[config.mk]
export PLATFORM = asap7
export DESIGN_NAME = inst_fetch_bridge
export DESIGN_NICKNAME = d
export VERILOG_FILES = /design/src/rtl/inst_fetch_bridge.sv
export SDC_FILE = /design/constraint.sdc
export NUM_CORES = 1
export LEC_CHECK = 0
export BUFFER_PORTS_ARGS = -buffer_cell BUFx2_ASAP7_75t_R
export CORE_UTILIZATION = 50
export CORNER = TC
export CTS_CLUSTER_SIZE = 16
export DETAILED_ROUTE_END_ITERATION = 12
export GPL_TIMING_DRIVEN = 0
export HOLD_SLACK_MARGIN = 6.0
export MAX_ROUTING_LAYER = M5
export PLACE_DENSITY = 0.76
export SYNTH_ARGS = -nofsm -noshare
export SYNTH_HDL_FRONTEND = slang
export SYNTH_SLANG_ARGS = --single-unit
[constraint.sdc]
# times in ps, capacitances in fF
create_clock -name clk -period 395 [get_ports clk]
set_input_delay 39.5 -clock clk [delete_from_list [all_inputs] [get_ports clk]]
set_output_delay 39.5 -clock clk [all_outputs]
set_load 2 [all_outputs]
[src/rtl/inst_fetch_bridge.sv]
// Instruction fetch bridge between the PC stage, an SRAM-like instruction bus,
// and the decode stage. At most one bus transaction is ever outstanding; fetches
// redirected by flush while on the bus still run to completion, and their
// response is dropped.
module inst_fetch_bridge #(
    parameter bit ALIGN_CHECK = 1'b1
) (
    input  logic        clk,
    input  logic        rst,
    input  logic        pc,
    input  logic [31:0] pc_addr,
    input  logic        flush,
    input  logic        id_ready,
    output logic        inst_req,
    output logic [31:0] inst_addr,
    input  logic        inst_addr_ok,
    input  logic        inst_data_ok,
    input  logic [31:0] inst_rdata,
    output logic        inst_valid,
    output logic [31:0] inst,
    output logic [31:0] inst_pc,
    output logic        inst_adel,
    output logic        fetch_stall
);

    localparam int unsigned XLEN = 32;

    typedef enum logic [1:0] {
        IDLE  = 2'd0,
        REQ   = 2'd1,
        WAIT  = 2'd2,
        VALID = 2'd3
    } state_t;

    state_t            state, state_n;
    logic              drop, drop_n;
    logic              req_n;
    logic [XLEN-1:0]   addr_n;
    logic              valid_n;
    logic [XLEN-1:0]   inst_n;
    logic [XLEN-1:0]   pc_n;
    logic              adel_n;
    logic              accept;
    logic              misaligned;

    // PC must hold while the bus is busy or decode has not taken the held word
    assign fetch_stall = (state == REQ) || (state == WAIT) ||
                         ((state == VALID) && !id_ready);

    assign accept     = pc && !fetch_stall && !flush;
    assign misaligned = ALIGN_CHECK && (pc_addr[1:0] != 2'b00);

    // State and registered outputs
    always_ff @(posedge clk or posedge rst) begin
        if (rst) begin
            state      <= IDLE;
            drop       <= 1'b0;
            inst_req   <= 1'b0;
            inst_addr  <= '0;
            inst_valid <= 1'b0;
            inst       <= '0;
            inst_pc    <= '0;
            inst_adel  <= 1'b0;
        end else begin
            state      <= state_n;
            drop       <= drop_n;
            inst_req   <= req_n;
            inst_addr  <= addr_n;
            inst_valid <= valid_n;
            inst       <= inst_n;
            inst_pc    <= pc_n;
            inst_adel  <= adel_n;
        end
    end

    // Next-state and next-output logic
    always_comb begin
        state_n = state;
        drop_n  = drop;
        req_n   = inst_req;
        addr_n  = inst_addr;
        valid_n = inst_valid;
        inst_n  = inst;
        pc_n    = inst_pc;
        adel_n  = inst_adel;

        unique case (state)
            IDLE, VALID: begin
                // Leaving VALID: on flush, or when decode takes the word
                if (state == VALID && (flush || id_ready)) begin
                    state_n = IDLE;
                    valid_n = 1'b0;
                end
                // A new fetch may start in the same cycle the old word is consumed
                if (accept) begin
                    pc_n = pc_addr;
                    if (misaligned) begin
                        state_n = VALID;
                        valid_n = 1'b1;
                        inst_n  = '0;
                        adel_n  = 1'b1;
                        req_n   = 1'b0;
                    end else begin
                        state_n = REQ;
                        req_n   = 1'b1;
                        addr_n  = pc_addr;
                        valid_n = 1'b0;
                        adel_n  = 1'b0;
                    end
                end
            end
            REQ: begin
                // Request stays up until accepted; flush only marks it for discard
                if (flush) drop_n = 1'b1;
                if (inst_addr_ok) begin
                    req_n   = 1'b0;
                    state_n = WAIT;
                end
            end
            WAIT: begin
                if (flush) drop_n = 1'b1;
                if (inst_data_ok) begin
                    if (drop || flush) begin
                        state_n = IDLE;
                        drop_n  = 1'b0;
                    end else begin
                        state_n = VALID;
                        valid_n = 1'b1;
                        inst_n  = inst_rdata;
                        adel_n  = 1'b0;
                    end
                end
            end
            default: state_n = IDLE;
        endcase
    end

endmodule
==> summary.md <==
| Metric | Value |
|---|---|
| Outcome | completed |
| Worst Path Required | roughly 440 ps |
| Worst Hold End | inst_addr[2] |
| Critical Path AT | 360 ps |
| Warning count from the yosys run | 1 |
| PostCTS Resize Cnt | 0 |
| Number of max-slew violations in the final report | 0 |
| DRT Pass-1 Iters | 4 |
| GRT Overall Usage | 0.138 |
| Clock transition at the registers of the reported paths | 28 ps |
| CTS Sinks | 102 |
| CTS tree | built |
| Multi-input logic area | 19.9 µm² |
| Clk pwr share | 0.104 |
| Crit Reg-Reg Startpoint | state[0] |
| Post-synthesis sequential area ratio | 0.583 |
| Starting density of the core | 0.511 |
| Reg area | slightly below 40 µm² |
| Fillers | 652 |
| Design area | 94.4 µm² |
| Crit path time final | around 310 ps |
| Commonest non-fill, non-tap cell in the layout | BUFx2 |
| Switching power | 570 µW |
| Compound-gate portion of the synthesized area | 0.226 |
| Simple-gate portion of the synthesized area | 0.0736 |
| Post-place instance area | 86.4 µm² |
| Row count | 42 |
| Ratio of cells with drive above 1 in the final layout | 0.472 |
| Worst-margin pin slew | 69.4 ps |
| P&R area growth vs syn | 42.2% |
| Clk Latency, worst-skew pair | 65 ps |
| Synth Instances | approximately 440 |
| First-pass GRT wire length | 2.47 mm |
| Min-delay src | pc_addr[2] |
| ANT cells | 0 |
| Post-DRT Antenna Nets | 0 |
| # port buffers | 170 |
| Crit path max fanout | 10 |
| # setup viols final | 0 |
| Yosys cell types | 27 |
| Largest family of logic cells by synthesized area | compound AO/OA/AOI/OAI gates |
| Final Util | 0.727 |
| Via Count | approximately 5.6k |
| Int Pwr | 985 µW |
| Dpl hpwl | approximately 1.1 mm |
| Pin count of the biggest net entering global routing | 47 |
| Reg2reg setup slack | 84 ps |
| Max Buffers Root-to-Sink | 2 |
| Worst R2R End | inst_addr[14] |
| Endpoints failing hold | 0 |
| #FFs+latches synth | 102 |
| Die height | 13.5 µm |
| Power Density | 16500 mW/mm² |
| Clock Skews | 4.15 ps |
| Sw Ratio | 0.366 |
| Type of origin of the critical path | flop |
| Xor and xnor area share after synthesis | 0 |
| Max-Cap Viols | 0 |
| Routed WL | 1.60 mm |
| Vias per cell | 6.21 |
| DRC | 0 |
| Number of H-tree levels | 3 |
| Post-synthesis cell area | 66.4 µm² |
| RSZ-0062 raised after global routing | no |
| Seq pwr share | 0.364 |
| Fmax achieved | 3220 MHz |
| DR WL/cell | 1.78 µm |
| FF-to-FF path depth | 10 |
| Core box area | 130 µm² |
| Slew HR | 0.783 |
| Final Wtd Congestion | 0.601 |
| Most frequent cells in the layout | 278 x BUFx2, 106 x INVx1, 102 x DFFASRHQNx1, 102 x TIEHIx1, 65 x OA21x2 |
| Vias in the first global route | 5201 |
| LEAKAGE | 0.0655 µW |
| # Post-CTS Setup Buffers | 0 |
| Die W | 13.5 µm |
| Iter 0 DRT Violations | 99 |
| Max IR drop VDD | between 5 and 6 mV |
| Syn_area_per_cell | ~0.15 µm² |
| Grt ovf | 0 |
| Setup TNS | 0 ps |
| Clk root buf | BUFx4 |
| Adder-Cell Fraction of Synth Area | 0 |
| Final period util | 0.787 |
| Die area | 183 µm² |
| Setup Crit Path Kind | reg2reg |
| Hold Path Depth | 3 |
| Comb power frac | 0.532 |
| Post-layout net count | 881 |
| Hold Path Class | in2reg |
| Num CTS Buffers | 9 |
| Crit. End Element | flop |
| I/O Pins | approximately 170 |
## state kept, by name, summed over array words and instances, names as in the netlist
| signal | count |
|---|---|
| drop | 1 |
| inst_addr | 32 |
| inst_req | 1 |
| inst_valid | 1 |
| inst_adel | 1 |
| state | 2 |
| inst_pc | 32 |
| inst | 32 |
## final cells by class
cell class                 instances  area share
clock buffer                      13      0.0150
clock inverter                     3     0.00232
multi-input combinational        199       0.211
tap                               84      0.0259
timing repair buffer             259       0.207
inverter                         108      0.0508
tie                              102      0.0473
sequential                       102       0.410
buffer                            29      0.0320
## cells by family after synthesis
family,count (synthesis)
AO/OA/AOI/OAI,145
AND/OR/NAND/NOR,54
other,1
flip-flops,102
buffers and inverters,137
## per-stage QoR
stage	std cells	total power, µW	hold WS (ps)	worst slack (ps)
after floorplan	540	1150	49.6	84.5
final	899	1550	9.93	84.1
after global routing	899	1610	6.09	78.1
after global placement	794	1370	66.2	0.956
after CTS	879	1550	6.12	89.3
after detailed placement	796	1380	58.2	94.3
## repair_timing
item / CTS / global route
setup endpoints to repair: 0 / 0
endpoints found under the hold margin: 113 / 21
hold buffers: 67 / 20
## critical path, cell delays in order (launching register included)
cell	delay [ps]
DFFASRHQNx1	65
BUFx6f	27
NOR2x2	14
AO21x2	24
BUFx6f	22
INVx4	8
OR4x1	40
BUFx6f	28
BUFx12f	25
NAND2x1	12
OA21x2	23
## synth_stat cells (all sizes together)
| cell type | n | area (µm²) |
|---|---|---|
| AO221 | 2 | 0.292 |
| AND2 | 9 | 0.846 |
| OA31 | 1 | 0.219 |
| NOR2 | 2 | 0.233 |
| OR4 | 3 | 0.306 |
| OR2 | 1 | 0.0875 |
| AO21 | 40 | 3.51 |
| BUF | 29 | 3.02 |
| AO32 | 32 | 3.73 |
| INV | 108 | 4.77 |
| OA211 | 1 | 0.117 |
| OA21 | 65 | 6.63 |
| TIEHI | 1 | 0.0437 |
| OAI21 | 2 | 0.233 |
| NAND2 | 34 | 2.97 |
| AOI21 | 1 | 0.117 |
| AO22 | 1 | 0.131 |
| DFFASRHQN | 102 | 38.7 |
| AND3 | 2 | 0.175 |
| OR3 | 3 | 0.262 |
## layer usage
metal | routed length [µm] | part of all wire | up-vias | GRT usage
M7 | 0 | 0 | - | -
M6 | 0 | 0 | 0 | -
M5 | 83 | 0.052 | 0 | 0.0439
M4 | 193 | 0.12 | 98 | 0.0382
M3 | 765 | 0.48 | 457 | 0.202
M2 | 553 | 0.35 | 2982 | 0.239
M1 | - | - | 2049 | -
## how the worst max path moves through the flow
stage               cells past startpoint       endpoint  startpoint  slack (ps)
floorplan                               1           drop         rst          85
global placement                        2   inst_addr[6]         rst           1
detailed placement                      8       inst[12]    state[0]          94
CTS                                    10  inst_addr[12]    state[0]          89
global route                           10  inst_addr[11]    state[1]          78
finish                                 10  inst_addr[14]    state[0]          84
## power by group through the flow
stage / Clock, µW / Combinational, µW / Sequential (µW)
after detailed placement: 0 / 807 / 575
after CTS: 164 / 821 / 566
after global placement: 0 / 797 / 575
after floorplan: 0 / 585 / 569
final: 162 / 826 / 566
after global routing: 172 / 867 / 573
Note: power is estimated with default switching activity, not from simulation.
